[config.mk]
export PLATFORM = ihp-sg13g2
export DESIGN_NAME = im_load_sequencer
export DESIGN_NICKNAME = d
export VERILOG_FILES = /design/src/rtl/im_load_sequencer.sv
export SDC_FILE = /design/constraint.sdc
export NUM_CORES = 1
export LEC_CHECK = 0
export BUFFER_PORTS_ARGS = -buffer_cell sg13g2_buf_1
export CORE_UTILIZATION = 52
export CTS_CLUSTER_SIZE = 5
export DETAILED_ROUTE_END_ITERATION = 16
export GPL_TIMING_DRIVEN = 0
export PLACE_DENSITY_LB_ADDON = 0.25
export SETUP_SLACK_MARGIN = 0.15
export SLEW_MARGIN = 20
export SYNTH_ARGS = -nofsm -noshare
export SYNTH_HDL_FRONTEND = slang
export SYNTH_SLANG_ARGS = --single-unit
export TNS_END_PERCENT = 30
[constraint.sdc]
create_clock -name clk -period 2.4 [get_ports clk]
set_clock_uncertainty 0.05 [all_clocks]
set_input_delay 0.24 -clock clk [delete_from_list [all_inputs] [get_ports clk]]
set_output_delay 0.24 -clock clk [all_outputs]
set_load 0.03 [all_outputs]
[src/rtl/im_load_sequencer.sv]
// ---------------------------------------------------------------------------
// im_load_sequencer
//
// Purpose:
//   Streams instruction words from an upstream valid/ready source into the
//   instruction memory (IM), starting at a programmable base address. It
//   counts accepted words and reports completion, abort and range errors.
//   It sits between the load-control state machine and the IM write port.
//
// Handshake:
//   A word transfers on a rising edge where in_valid & in_ready are both 1.
//   in_ready is driven only from the registered state (high in LOAD), with
//   no combinational path from in_valid. The upstream side must hold
//   in_data stable while in_valid is high and in_ready is low.
//
// Ports:
//   clk        in   clock, rising-edge
//   rst        in   asynchronous active-high reset
//   start      in   begin a load (sampled only in IDLE)
//   abort      in   terminate a load in progress (LOAD only)
//   base       in   [ADDR_W-1:0] first IM address, sampled with start
//   len        in   [ADDR_W:0]   number of words, sampled with start
//   in_valid   in   upstream word valid
//   in_data    in   [DATA_W-1:0] upstream instruction word
//   in_ready   out  sequencer accepts a word this cycle
//   im_we      out  IM write strobe (one cycle after each handshake)
//   im_addr    out  [ADDR_W-1:0] IM write address
//   im_wdata   out  [DATA_W-1:0] IM write data
//   cuenta     out  [ADDR_W:0]   words accepted in the current/last load
//   busy       out  high in LOAD
//   done       out  one-cycle pulse on successful completion
//   err        out  one-cycle pulse on a rejected start
//   state_o    out  [1:0] current FSM state (debug visibility)
//   stall_cnt  out  [15:0] LOAD cycles without in_valid (optional)
//
// Optional feature:
//   Define IMLC_STALL_CNT_EN to add the stall_cnt output and its saturating
//   counter. Without it the port and counter are absent.
// ---------------------------------------------------------------------------
module im_load_sequencer #(
    parameter int ADDR_W = 6,
    parameter int DATA_W = 32,
    parameter int DEPTH  = 64
) (
    input  logic              clk,
    input  logic              rst,
    input  logic              start,
    input  logic              abort,
    input  logic [ADDR_W-1:0] base,
    input  logic [ADDR_W:0]   len,
    input  logic              in_valid,
    input  logic [DATA_W-1:0] in_data,
    output logic              in_ready,
    output logic              im_we,
    output logic [ADDR_W-1:0] im_addr,
    output logic [DATA_W-1:0] im_wdata,
    output logic [ADDR_W:0]   cuenta,
    output logic              busy,
    output logic              done,
    output logic              err,
    output logic [1:0]        state_o
`ifdef IMLC_STALL_CNT_EN
    ,
    output logic [15:0]       stall_cnt
`endif
);

    typedef enum logic [1:0] {
        S_IDLE = 2'd0,
        S_LOAD = 2'd1,
        S_DONE = 2'd2
    } state_t;

    // DEPTH extended to the width of the range check so that base+len
    // cannot overflow before the comparison.
    localparam logic [ADDR_W+1:0] DEPTH_L = (ADDR_W+2)'(DEPTH);
    localparam logic [ADDR_W:0]   ONE_C   = {{ADDR_W{1'b0}}, 1'b1};

    state_t              state_q, state_d;
    logic [ADDR_W-1:0]   base_q, base_d;
    logic [ADDR_W:0]     len_q, len_d;
    logic [ADDR_W:0]     cuenta_q, cuenta_d;
    logic                im_we_q, im_we_d;
    logic [ADDR_W-1:0]   im_addr_q, im_addr_d;
    logic [DATA_W-1:0]   im_wdata_q, im_wdata_d;
    logic                err_q, err_d;

    logic [ADDR_W+1:0]   end_addr;
    logic                range_bad;
    logic                hs;
    logic [ADDR_W:0]     cuenta_inc;

    // Range check for a start request, done at ADDR_W+2 bits.
    assign end_addr  = {2'b00, base} + {1'b0, len};
    assign range_bad = (len == '0) || (end_addr > DEPTH_L);

    // A handshake that coincides with abort is dropped.
    assign hs         = (state_q == S_LOAD) && in_valid && !abort;
    assign cuenta_inc = cuenta_q + ONE_C;

    // -----------------------------------------------------------------------
    // State register
    // -----------------------------------------------------------------------
    always_ff @(posedge clk or posedge rst) begin
        if (rst) begin
            state_q    <= S_IDLE;
            base_q     <= '0;
            len_q      <= '0;
            cuenta_q   <= '0;
            im_we_q    <= 1'b0;
            im_addr_q  <= '0;
            im_wdata_q <= '0;
            err_q      <= 1'b0;
        end else begin
            state_q    <= state_d;
            base_q     <= base_d;
            len_q      <= len_d;
            cuenta_q   <= cuenta_d;
            im_we_q    <= im_we_d;
            im_addr_q  <= im_addr_d;
            im_wdata_q <= im_wdata_d;
            err_q      <= err_d;
        end
    end

    // -----------------------------------------------------------------------
    // Next-state and datapath
    // -----------------------------------------------------------------------
    always_comb begin
        state_d    = state_q;
        base_d     = base_q;
        len_d      = len_q;
        cuenta_d   = cuenta_q;
        im_we_d    = 1'b0;
        im_addr_d  = im_addr_q;
        im_wdata_d = im_wdata_q;
        err_d      = 1'b0;

        unique case (state_q)
            S_IDLE: begin
                if (start) begin
                    if (range_bad) begin
                        err_d = 1'b1;
                    end else begin
                        base_d   = base;
                        len_d    = len;
                        cuenta_d = '0;
                        state_d  = S_LOAD;
                    end
                end
            end

            S_LOAD: begin
                if (abort) begin
                    // Words already written stay counted in cuenta.
                    state_d = S_IDLE;
                end else if (hs) begin
                    im_we_d    = 1'b1;
                    // Address wraps modulo 2^ADDR_W by truncation.
                    im_addr_d  = base_q + cuenta_q[ADDR_W-1:0];
                    im_wdata_d = in_data;
                    cuenta_d   = cuenta_inc;
                    if (cuenta_inc == len_q) begin
                        state_d = S_DONE;
                    end
                end
            end

            S_DONE: begin
                state_d = S_IDLE;
            end

            default: begin
                state_d = S_IDLE;
            end
        endcase
    end

`ifdef IMLC_STALL_CNT_EN
    logic [15:0] stall_q, stall_d;

    always_ff @(posedge clk or posedge rst) begin
        if (rst) begin
            stall_q <= '0;
        end else begin
            stall_q <= stall_d;
        end
    end

    always_comb begin
        stall_d = stall_q;
        if (state_q == S_IDLE && start && !range_bad) begin
            stall_d = '0;
        end else if (state_q == S_LOAD && !in_valid && stall_q != 16'hFFFF) begin
            stall_d = stall_q + 16'd1;
        end
    end

    assign stall_cnt = stall_q;
`endif

    // -----------------------------------------------------------------------
    // Outputs
    // -----------------------------------------------------------------------
    assign in_ready = (state_q == S_LOAD);
    assign busy     = (state_q == S_LOAD);
    // done is asserted for the whole DONE cycle, which coincides with the
    // final IM write.
    assign done     = (state_q == S_DONE);
    assign err      = err_q;
    assign im_we    = im_we_q;
    assign im_addr  = im_addr_q;
    assign im_wdata = im_wdata_q;
    assign cuenta   = cuenta_q;
    assign state_o  = state_q;

endmodule

## Yosys cells after proc, flatten, opt, wreduce, memory -nomap -nowiden

Index checks and enable logic that the tools add are counted.
Widths: inputs -> output; s select.

| storage, ports and cells | value |
|---|---|
| flip-flop bits (word level) | 62 |
| latch bits | 0 |
| bits in writable memories | 0 |
| memory bits (read-only) | 0 |
| bits of input ports | 50 |
| logic and storage cells | 51 |
| memories | 0 |

| operators by class | value |
|---|---|
| add/subtract/negate cells | 3 |
| multiply operators | 0 |
| div/mod/pow operators | 0 |
| order comparisons | 1 |
| equal/unequal tests | 9 |
| shift operators | 0 |
| muxes and demuxes | 17 |
| bitwise gates (word level) | 2 |
| reductions and logical operators | 11 |

Operators with widths:

| operator | count |
|---|---|
| $mux 7 | 4 |
| $pmux 7 s2 | 1 |
| $mux 2 | 5 |
| $add 6x7->8 | 1 |
| $gt 8x7->1 const B | 1 |
| $add 7x1->7 const B | 1 |
| $eq 7x7->1 | 1 |
| $logic_not 7->1 | 1 |
| $add 6x6->6 | 1 |
| $mux 1 | 6 |
| $ne 2x2->1 const B | 3 |
| $ne 3x2->1 const B | 2 |
| $reduce_and 3->1 | 2 |
| $reduce_and 5->1 | 1 |
| $pmux 2 s2 | 1 |
| $reduce_and 4->1 | 1 |
| $eq 2x1->1 const B | 1 |
| $eq 2x2->1 const B | 1 |
| $logic_and 1x1->1 | 2 |
| $logic_not 2->1 | 1 |
| $ne 2x1->1 const B | 1 |
| $not 1->1 | 2 |
| $reduce_bool 2->1 | 1 |
| $logic_not 1->1 | 1 |
| $logic_or 1x1->1 | 1 |

## Longest topological paths before layout

Gate-level depths: netlist of the first run.

| logic depth | value |
|---|---|
| depth in word-level cells | 6 |
| mapped depth | 10 |
| mapped depth without buffers | 9 |

## Worst setup path after synthesis of the first run

OpenSTA, ideal clock, no wires.

| timing path | value |
|---|---|
| path kind | input -> register |
| start | input port len[0] |
| end | register base_q[2] |
| setup time | 0.122 ns |
| data arrival time | 1.593 ns |
| setup slack | 0.635 ns |
| cell stages on the path | 9 |
| path through | a21o_1 -> a221oi_1 -> nand3b_1 -> nand3_1 -> o21ai_1 -> nand4_1 -> o21ai_1 -> buf_8 -> mux2_1 |

| between the ends | value |
|---|---|
| word-level cells in the longest chain between the ends | 5 |
| elaborated cells between the ends (all ways) | 6 |
| classes of those cells | 1 x add/sub; 1 x order compare; 1 x bitwise; 3 x reduce/logical |

RTL lines:

| what | RTL line | source |
|---|---|---|
| start, declared | 50 | `input logic [ADDR_W:0] len,` |
| $add 6x7->8 | 94 | `assign end_addr = {2'b00, base} + {1'b0, len};` |
| $gt 8x7->1 | 95 | `assign range_bad = (len == '0) \|\| (end_addr > DEPTH_L);` |
| $logic_or 1x1->1 (*) | 95 |  |
| $not 1->1 (no source line) (*) | - |  |
| $reduce_and 3->1 (no source line) (*) | - |  |
| end signal, assigned | 116 | `base_q <= base_d;` |
| end, declared | 80 | `logic [ADDR_W-1:0] base_q, base_d;` |

Every way passes the cells marked *; elsewhere a longest branch is shown, timed or not.
A chain may end at the register's enable or synchronous reset.

## Worst setup path in the final report of the first run

| timing path | value |
|---|---|
| start | input port len[1] |
| end | register base_q[1] |

The elaborated chain is that of the path after synthesis.

==> metrics.md, run 1 <==
| Metric | Value |
|---|---|
| CP cell instances | buf_1 > a21o_1 > a221oi_1 > nand3b_1 > nand3_1 > o21ai_1 > nand4_1 > o21ai_1 > buf_8 > buf_1 > mux2_1 |
| Final core utilization | 65.62% |
| Fin crit share | 83.93% |
| Area grow syn2layout | 23.09% |
| Clock root cell | buf_4 |
| Pleak | 271.8 nW |
| Starting Density | 53.31% |
| Setup TNS | 0 ns |
| Clk sink count | 62 |
| Syn Inst Count | 298 |
| Ys Warns | 1 |
| CTS resizes | 0 |
| Post-CTS Hold Buffers | 0 |
| Syn nets | 348 |
| Crit path DAT | 2.17 ns |
| Remaining antenna violation count | 0 |
| Endpoint type of the worst setup path | flip-flop |
| Tmin final | 2.014 ns |
| Die Area | 19360 um2 |
| H-Tree Depth | 4 |
| DR WL/cell | 24.50 um |
| Fin nets | 491 |
| Initial antenna violation count | 0 |
| Max clock buf depth | 2 |
| R2R Setup Slk | 0.39 ns |
| Peak supply drop | 0.01195 V |
| Relative slew slack | 86.49% |
| Max Cap Viol | 0 |
| Routed Metal3 length | 4837 um |
| CP Launch Type | input port |
| CTS tree | done |
| Number of global-route vias before repair | 2622 |
| Wl on Metal2 | 5695 um |
| Slowest CP cell | o21ai_1 |
| Post-DR vias/cell | 5.812 |
| Yosys reg bits | 62 |
| Distinct cells, synth | 27 |
| IO buf count | 101 |
| Global-route wire length before repair | 17040 um |
| Final Wtd Congestion | 0.4836 |
| Tapcells inserted | 0 |
| Final hold vios | 0 |
| Critical register-to-register path startpoint | state_o[0]$_DFFE_PP0P_ |
| Overall global routing resource usage | 7.815% |
| Final HPWL DP | 8656 um |
| Max frequency | 0.4964 GHz |
| Crit path largest cell delay | 0.34 ns |
| Pin count of the biggest net entering global routing | 17 |
| Io pins | 102 |
| Worst slew pin tran | 0.3387 ns |
| Die Width | 139.2 um |
| Hold Crit Class | in2reg |
| Share of layout cells above drive strength 1 | 5.442% |
| Core box area | 10580 um2 |
| Hold Crit Start | in_data[2] |
| Outcome | complete, but fails checks |
| RSZ-0062 raised after global routing | false |
| Setup Fix Bufs, Post-CTS | 0 |
| Drt pass-1 iters | 4 |
| Clk slew on worst S/H paths | 0.03 ns |
| Violated checks | max-fanout violations |
| CP startpoint | len[1] |
| Post-synthesis cell area | 5641 um2 |
| Worst setup path class | in2reg |
| CTS Buf Count | 17 |
| Final wirelength | 10800 um |
| Data required, critical path | 2.56 ns |
| Die Y | 139.2 um |
| Syn_area_per_cell | 18.93 um2 |
| Grt total ovfl | 0 |
| Starting DRT DRC Count | 149 |
| Seq/Total Area, Yosys | 53.84% |
| P per Cell Area | 604.2 nW/um2 |
| Slew Limit Fails | 0 |
| Max-fanout violation count | 1 |
| Metal4 Wirelength | 269 um |
| Vias | 2563 |
| Final setup violating endpoints | 0 |
| DRC Markers | 0 |
| Clock latency on the worst-skew pair | 0.33 ns |
| Row count | 27 |
| # diodes | 0 |
| Crit Path Max Fanout | 8 |
-- critical path, delay by kind of cell --
kind                   cells  cell delay, ns
AO/OA/AOI/OAI              4            0.79
AND/OR/NAND/NOR            3            0.48
multiplexers               1            0.20
buffers and inverters      3            0.47
-- metrics by stage --
step	hold slack [ns]	instances	power, mW	setup slack [ns]	area, um2
finish	0.05569	441	4.196	0.3857	6944
global route	0.03457	441	4.408	0.2082	6944
CTS	0.04290	441	4.228	0.3847	6944
detailed placement	0.2258	422	3.439	0.04626	6541
global placement	0.2203	399	3.384	0.3278	6374
floorplan	0.2204	298	3.050	0.6353	5641
-- report_power, final --
part	switching (mW)	internal [mW]
sequential	0.150	1.99
clock	0.273	0.503
combinational	0.768	0.509
-- final cells by class --
class | instances | area, um2
Clock inverter | 2 | 10.89
Sequential cell | 62 | 3037
Clock buffer | 17 | 391.9
Fill cell | 511 | 3638
Buffer | 12 | 105.2
Timing Repair Buffer | 124 | 899.9
Multi-Input combinational cell | 215 | 2449
Inverter | 9 | 48.99
-- layout by cell type, fill, tap and decap left out, drive strengths merged, types with 9 or more instances in the layout --
cell,synthesis,layout
xnor2,14,14
a21oi,9,9
nor2,19,19
buf,12,153
nand2b,9,9
mux2,43,43
inv,9,11
nand2,25,25
o21ai,30,30
dfrbpq,62,62
nand3,11,11
-- logic make-up (layout without fill, tap and decap cells) --
kind of cell	after synthesis	in the layout	synth area share (%)
simple gates	106	106	16.53
flops	62	62	53.84
compound gates	45	45	7.557
mux	43	43	13.93
xor+xnor	21	21	5.404
buf+inv	21	164	2.734
-- layer usage --
metal	share of wire, %	vias to the layer above	global-route usage, %
Metal2	53	1132	20.21
Metal5	0	-	0
Metal4	2.5	0	0
Metal1	-	1374	-
Metal3	45	57	12.06
-- path summary, 6_finish.rpt --
| check | cells after the start | endpoint |
|---|---|---|
| min | 2 | im_wdata[2]$_DFFE_PP0P_ |
| max reg2reg | 8 | im_wdata[4]$_DFFE_PP0P_ |
| max in group asynchronous | 5 | base_q[0]$_DFFE_PP0P_ |
| max | 11 | base_q[1]$_DFFE_PP0P_ |
| min reg2reg | 2 | im_addr[2]$_DFFE_PP0P_ |
| min in group asynchronous | 3 | len_q[1]$_DFFE_PP0P_ |
-- cells in the mapped netlist --
cell type  instances  share of area (%)
nor4_1             2               0.39
nand4_1            6                1.2
xnor2_1           14                3.6
or4_2              2               0.58
nand2b_1           9                1.4
o21ai_1           30                4.8
nor2b_1            7                1.1
nand3_1           11                1.8
inv_1              9               0.87
a21oi_1            9                1.4
or2_1              5               0.80
a221oi_1           1               0.26
buf_1             10                1.3
mux2_2             3                1.1
buf_8              1               0.42
and3_1             2               0.45
nor2_1            19                2.4
nand2_1           25                3.2
a21o_1             2               0.45
nand3b_1           4               0.90
and2_1             7                1.1
a22oi_1            3               0.58
buf_2              1               0.16
xor2_1             7                1.8
nor3_1             7                1.1
dfrbpq_1          62                 54
mux2_1            40                 13
-- state kept, by name, summed over array words and instances (netlist names) --
signal / flops
len_q: 7
err: 1
state_o: 2
cuenta: 7
im_wdata: 32
base_q: 6
im_addr: 6
im_we: 1
Power figures use the tool's default switching activity.
==> inputs of run 2 (changes only) <==
- ABC_AREA: unset -> 1
- CORE_UTILIZATION: 52 -> 47
- clock period: 2.4 -> 1.8 ns (I/O delays scaled with it)
==> run 2 against run 1 <==
  * The run still ends with max-fanout violations unresolved
  * Routed wire length increased by 7.4%
  * Highest routed layer unchanged
  * Largest cell class unchanged
  * Design area increased by 6.4%
  * Largest power group unchanged
  * Power rose by 23%
  * Critical endpoint is now len_q[6]$_DFFE_PP0P_
  * Worst setup slack got worse by 0.18 ns
  * Die area is 4.5% higher
==> metrics.md, run 2 <==
| Metric | Value |
|---|---|
| Outcome | complete, but fails checks |
| Syn Inst Count | 289 |
| Yosys reg bits | 62 |
| Ys Warns | 1 |
| Starting DRT DRC Count | 124 |
| Slew Limit Fails | 0 |
| DR WL/cell | 24.58 um |
| Top FF cell, synth | dfrbpq_1 |
| Max clock buf depth | 2 |
| Clk sink count | 62 |
| Grt total ovfl | 0 |
| IO buf count | 101 |
| Pin count of the biggest net entering global routing | 17 |
| Post-synthesis cell area | 5407 um2 |
| Area grow syn2layout | 36.64% |
| Final core utilization | 65.51% |
| Relative slew slack | 90.47% |
| Clock latency on the worst-skew pair | 0.33 ns |
| Starting Density | 47.94% |
| Crit Path Max Fanout | 8 |
| Syn_area_per_cell | 18.71 um2 |
| Area leader, netlist | dfrbpq_1 |
| Die Width | 142.3 um |
| Final hold vios | 0 |
| Crit path DAT | 1.76 ns |
| Fin crit share | 88.46% |
| Pleak | 302.9 nW |
| Clock root cell | buf_4 |
| Endpoint type of the worst setup path | flip-flop |
| Final wirelength | 11600 um |
| FF/Latch Area | 3039 um2 |
| Remaining antenna violation count | 0 |
| Final setup margin | 0.2076 ns |
| CTS Buf Count | 17 |
| Worst slew pin tran | 0.2389 ns |
| Initial antenna violation count | 0 |
| Hold Crit Start | base[3] |
| Number of global-route vias before repair | 2716 |
| R2R Setup Slk | 0.29 ns |
| Final setup violating endpoints | 0 |
| Io pins | 102 |
| Max Cap Viol | 0 |
| DRC Markers | 0 |
| Row count | 28 |
| Tapcells inserted | 0 |
| Final Instance Area | 7388 um2 |
| Top cells by instance count after synthesis | dfrbpq_1, nand2_1, mux2_1 |
| Worst Hold End | base_q[3]$_DFFE_PP0P_ |
| Vias | 2522 |
| Data required, critical path | 1.96 ns |
| Die Y | 142.3 um |
| Worst setup path class | in2reg |
| Post-Place Setup Slack | -0.1745 ns |
| H-Tree Depth | 4 |
| Die Area | 20240 um2 |
| Post-Place Cells | 407 |
| Max FFs per register | 32 |
| Hold depth | 3 |
| Largest cells by area after synthesis | dfrbpq_1, mux2_1, nand2_1 |
| Core box area | 11280 um2 |
| Syn nets | 339 |
| CTS tree | done |
| Yosys top cell area share | 56.17% |
| # diodes | 0 |
| Seq/Total Area, Yosys | 56.17% |
| RSZ-0062 raised after global routing | true |
| P per Cell Area | 701.3 nW/um2 |
| Drt pass-1 iters | 4 |
| Multi-input combinational cell area | 2145 um2 |
| Final Wtd Congestion | 0.4995 |
| Count leader, synth | dfrbpq_1 |
| Distinct cells, synth | 24 |
| Fin nets | 522 |
| Final HPWL DP | 8288 um |
| Fill cells | 531 |
| Most frequent cells in the layout | buf_1, dfrbpq_1, nand2_1 |
| Peak supply drop | 0.005506 V |
| Global-route wire length before repair | 17880 um |
| Post-place instance area | 6263 um2 |
| Share of layout cells above drive strength 1 | 11.86% |
| Overall global routing resource usage | 8.110% |
| CP Launch Type | input port |
| Worst-case reg-to-reg path depth | 12 |
| Tmin final | 1.592 ns |
| Critical R2R Capture | cuenta[3]$_DFFE_PP0P_ |
| Max frequency | 0.6280 GHz |
| Hold Crit Class | in2reg |
| Max-fanout violation count | 1 |
| Clk slew on worst S/H paths | 0.03 ns |
| Violated checks | max-fanout violations |
| Critical register-to-register path startpoint | state_o[0]$_DFFE_PP0P_ |
| Non-Filler Instances | 472 |
| Most common cell after layout, fill and taps aside | buf_1 |
| Post-DR vias/cell | 5.343 |
| Setup TNS | 0 ns |
run 2: cell types whose count changed in the layout (fill, tap and decap cells not counted), moves of 6 or more:
cell	previous run	this run
inv_1	11	29
mux2_1	40	32
dlygate4sd3_1	0	38
and2_1	7	1
buf_2	1	8
nand2b_1	9	1
buf_1	134	123
o21ai_1	30	21
xor2_1	7	13
nand2_2	0	20
nand2_1	25	39
run 2: report_power, final:
group / switching (mW) / internal [mW] / total, mW
logic: 0.835 / 0.521 / 1.36
registers: 0.180 / 2.60 / 2.78
clock network: 0.377 / 0.672 / 1.05
run 2: layout make-up:
| class | instances | area share [%] |
|---|---|---|
| Timing Repair Buffer | 164 | 21.07 |
| Inverter | 28 | 2.087 |
| Sequential cell | 62 | 41.13 |
| Clock inverter | 2 | 0.1473 |
| Buffer | 8 | 1.228 |
| Clock buffer | 17 | 5.305 |
| Multi-Input combinational cell | 191 | 29.03 |
run 2: repair_timing:
action	CTS	global route
cloned	0	0
pin swaps	0	3
gates resized for setup	3	9
setup endpoints to repair	36	48
endpoints found under the hold margin	34	4
setup buffers	0	8
hold buffers	34	4
run 2: logic make-up after synthesis:
| family | Yosys count | synth area share (%) |
|---|---|---|
| buffers and inverters | 36 | 4.497 |
| XOR/XNOR | 26 | 6.980 |
| AND/OR/NAND/NOR | 100 | 15.91 |
| flip-flops | 62 | 56.17 |
| multiplexers | 32 | 10.74 |
| AO/OA/AOI/OAI | 33 | 5.705 |
run 2: worst max-delay path by stage:
stage / depth (start not counted) / endpoint / start
after floorplan: 8 / im_wdata[0]$_DFFE_PP0P_ / state_o[0]$_DFFE_PP0P_
after detailed placement: 16 / base_q[2]$_DFFE_PP0P_ / len[0]
after CTS: 9 / state_o[1]$_DFFE_PP0P_ / cuenta[0]$_DFFE_PP0P_
after global routing: 16 / len_q[6]$_DFFE_PP0P_ / len[0]
after global placement: 2 / err$_DFF_PP0_ / rst
final: 16 / len_q[6]$_DFFE_PP0P_ / len[0]
run 2: metrics by stage:
stage / hold slack, ns / power [mW]
after floorplan: 0.2227 / 3.652
after global placement: 0.2264 / 4.026
after detailed placement: 0.2343 / 4.067
after CTS: 0.0003746 / 5.166
after global routing: 0.002173 / 5.417
final: 0.005015 / 5.181
run 2: worst max-delay path, stage by stage:
cell and delay, ns:
buf_1 0.10, nand2_2 0.07, o21ai_1 0.14, nand2_1 0.09
nand2_2 0.05, xnor2_1 0.10, nand3_1 0.12, a21oi_1 0.12
nand2_2 0.07, nand2_2 0.04, nand2_2 0.08, nor2_2 0.18
buf_2 0.13, buf_8 0.07, buf_2 0.12, a21oi_1 0.08
run 2: per-layer routing:
metal / wire length [um] / global-route usage (%)
Metal2: 6509 / 20.81
Metal3: 4992 / 12.56
Metal4: 99 / 0
Metal5: 0 / 0
==> inputs of run 3 (changes only) <==
- RECOVER_POWER: unset -> 50
- clock period: 1.8 -> 1.4 ns (I/O delays scaled with it)
==> run 3 against run 2 <==
  * The flow still finishes with violations (max-fanout violations)
  * Routed wire length rose by 7.8%
  * Flip-flop and latch count is the same
  * Die area unchanged
  * Via count grew 6.4%
  * Sequential power up 28%
  * Largest cell class unchanged
  * Highest routed layer is now Metal5
==> metrics.md, run 3 (synthesis results as in run 2) <==
| Metric | Value |
|---|---|
| Starting DRT DRC Count | 118 |
| Non-Filler Instances | 531 |
| Final setup violating endpoints | 0 |
| Max Cap Viol | 0 |
| Fill cells | 467 |
| Post-DR vias/cell | 5.053 |
| Most common cell after layout, fill and taps aside | buf_1 |
| Relative slew slack | 86.27% |
| Clock root cell | buf_4 |
| RSZ-0062 raised after global routing | true |
| Share of layout cells above drive strength 1 | 19.02% |
| Outcome | complete, but fails checks |
| Worst setup path class | in2reg |
| Critical Path Most Common Cell | nand2_2 |
| Endpoint type of the worst setup path | flip-flop |
| DRC Markers | 0 |
| CP bufs+invs | 3 |
| Hold Crit Start | len[6] |
| FF/Latch Area | 3046 um2 |
| Row count | 28 |
| Remaining antenna violation count | 0 |
| Fin crit share | 93.05% |
| Starting Density | 47.94% |
| Clk sink count | 62 |
| Area grow syn2layout | 55.70% |
| Die Area | 20240 um2 |
| # diodes | 0 |
| Post-place instance area | 6310 um2 |
| Io pins | 102 |
| DR WL/cell | 23.55 um |
| Most frequent cells in the layout | buf_1, dfrbpq_1, dlygate4sd3_1 |
| Die Y | 142.3 um |
| CTS Buf Count | 17 |
| Multi-input combinational cell area | 2214 um2 |
| Crit Path Max Fanout | 7 |
| Hold Crit Class | in2reg |
| Final wirelength | 12510 um |
| Final HPWL DP | 8390 um |
| Grt total ovfl | 0 |
| Slew Limit Fails | 0 |
| Slowest CP cell | nand2_2 |
| Max frequency | 0.7677 GHz |
| Core box area | 11280 um2 |
| Number of global-route vias before repair | 2816 |
| Post-Place Cells | 407 |
| Final core utilization | 74.65% |
| Max-fanout violation count | 1 |
| Initial antenna violation count | 0 |
| Critical register-to-register path startpoint | cuenta[1]$_DFFE_PP0P_ |
| Drt pass-1 iters | 4 |
| Vias | 2683 |
| Overall global routing resource usage | 8.427% |
| IO buf count | 101 |
| Final Instance Area | 8419 um2 |
| H-Tree Depth | 4 |
| Worst slew pin tran | 0.3443 ns |
| Max clock buf depth | 2 |
| Violated checks | max-fanout violations |
| Global-route wire length before repair | 18690 um |
| Crit path DAT | 1.47 ns |
| Final Wtd Congestion | 0.5047 |
| Tapcells inserted | 0 |
| Clock latency on the worst-skew pair | 0.33 ns |
| Die Width | 142.3 um |
| Final hold vios | 0 |
| CP top delay family | simple AND/OR/NAND/NOR gates |
| Hold slack final | 0.02830 ns |
| Pleak | 261.5 nW |
| CP startpoint | len[0] |
| P per Cell Area | 832.3 nW/um2 |
| Data required, critical path | 1.56 ns |
| Pin count of the biggest net entering global routing | 17 |
| CP Launch Type | input port |
| CP cell instances | buf_16 > nand2_2 > o21ai_1 > nand2_1 > nand2_2 > nand2_2 > nand2_2 > nand2_2 > nand2_2 > nand2_2 > nand2_2 > nand2_2 > nand2_2 > nand2_2 > buf_1 > buf_2 > nand2_2 > nand2_2 > nand2_1 > nand2_1 |
| Fin nets | 568 |
| Max FFs per register | 32 |
| Clk slew on worst S/H paths | 0.03 ns |
| Crit path largest cell delay | 0.16 ns |
| CTS tree | done |
| Peak supply drop | 0.01005 V |
| Tmin final | 1.303 ns |
==> run 3: path summary, 6_finish.rpt <==
check	endpoint	slack (ns)	cells after the start
min in group asynchronous	im_wdata[23]$_DFFE_PP0P_	0.11	3
setup reg to reg	state_o[1]$_DFFE_PP0P_	0.12	9
hold reg to reg	im_addr[0]$_DFFE_PP0P_	0.23	2
setup / recovery	cuenta[3]$_DFFE_PP0P_	0.1	20
hold / removal	err$_DFF_PP0_	0.03	3
max in group asynchronous	im_wdata[3]$_DFFE_PP0P_	0.62	5
==> run 3: metrics by stage <==
step	power [mW]	setup WS (ns)	TNS [ns]
3_3_place_gp	5.178	-0.2690	-4.344
4_1_cts	6.857	0.08384	0
3_5_place_dp	5.233	-0.5309	-10.11
5_1_grt	7.325	-0.02990	-0.07548
6_report	7.007	0.09735	0
2_1_floorplan	4.701	0.01432	0
==> run 3: where the power goes <==
group,internal [mW],total (mW),switching (mW)
sequential,3.34,3.57,0.234
combinational,0.805,1.93,1.13
clock,0.968,1.50,0.532
total,5.11,7.01,1.89
==> run 3: layout make-up <==
type | instances | share of cell area [%]
plain buffers | 8 | 1.897
flip-flops and latches | 62 | 36.19
repair buffers | 210 | 27.67
clock inverters | 2 | 0.1293
clock buffers | 30 | 5.776
multi-input cells | 191 | 26.29
inverters | 28 | 2.047
==> run 3: worst reg2reg max path, delay by kind of cell, from the launching register on <==
kind	cells	stage delay, ns
AOI/OAI and AO/OA	1	0.13
buffers and inverters	2	0.16
xor gates and xnor gates	1	0.13
DFF	1	0.21
and+or+nand+nor	5	0.49
==> run 3: layer usage <==
layer   part of all wire [%]  track usage, %  vias up  wire (um)
Metal1                     -               -     1465          -
Metal2                    59           22.25     1192       7362
Metal4                  0.95               0        2        119
Metal5                 0.016               0        -          2
Metal3                    40           12.58       24       5021
==> run 3: repair_timing <==
| item | CTS | global route |
|---|---|---|
| setup endpoints to repair | 56 | 50 |
| resized for setup | 32 | 44 |
| hold buffers | 47 | 0 |
| gates cloned | 0 | 0 |
| pin swaps | 14 | 23 |
| hold endpoints to repair | 47 | 0 |
| setup buffers | 22 | 23 |
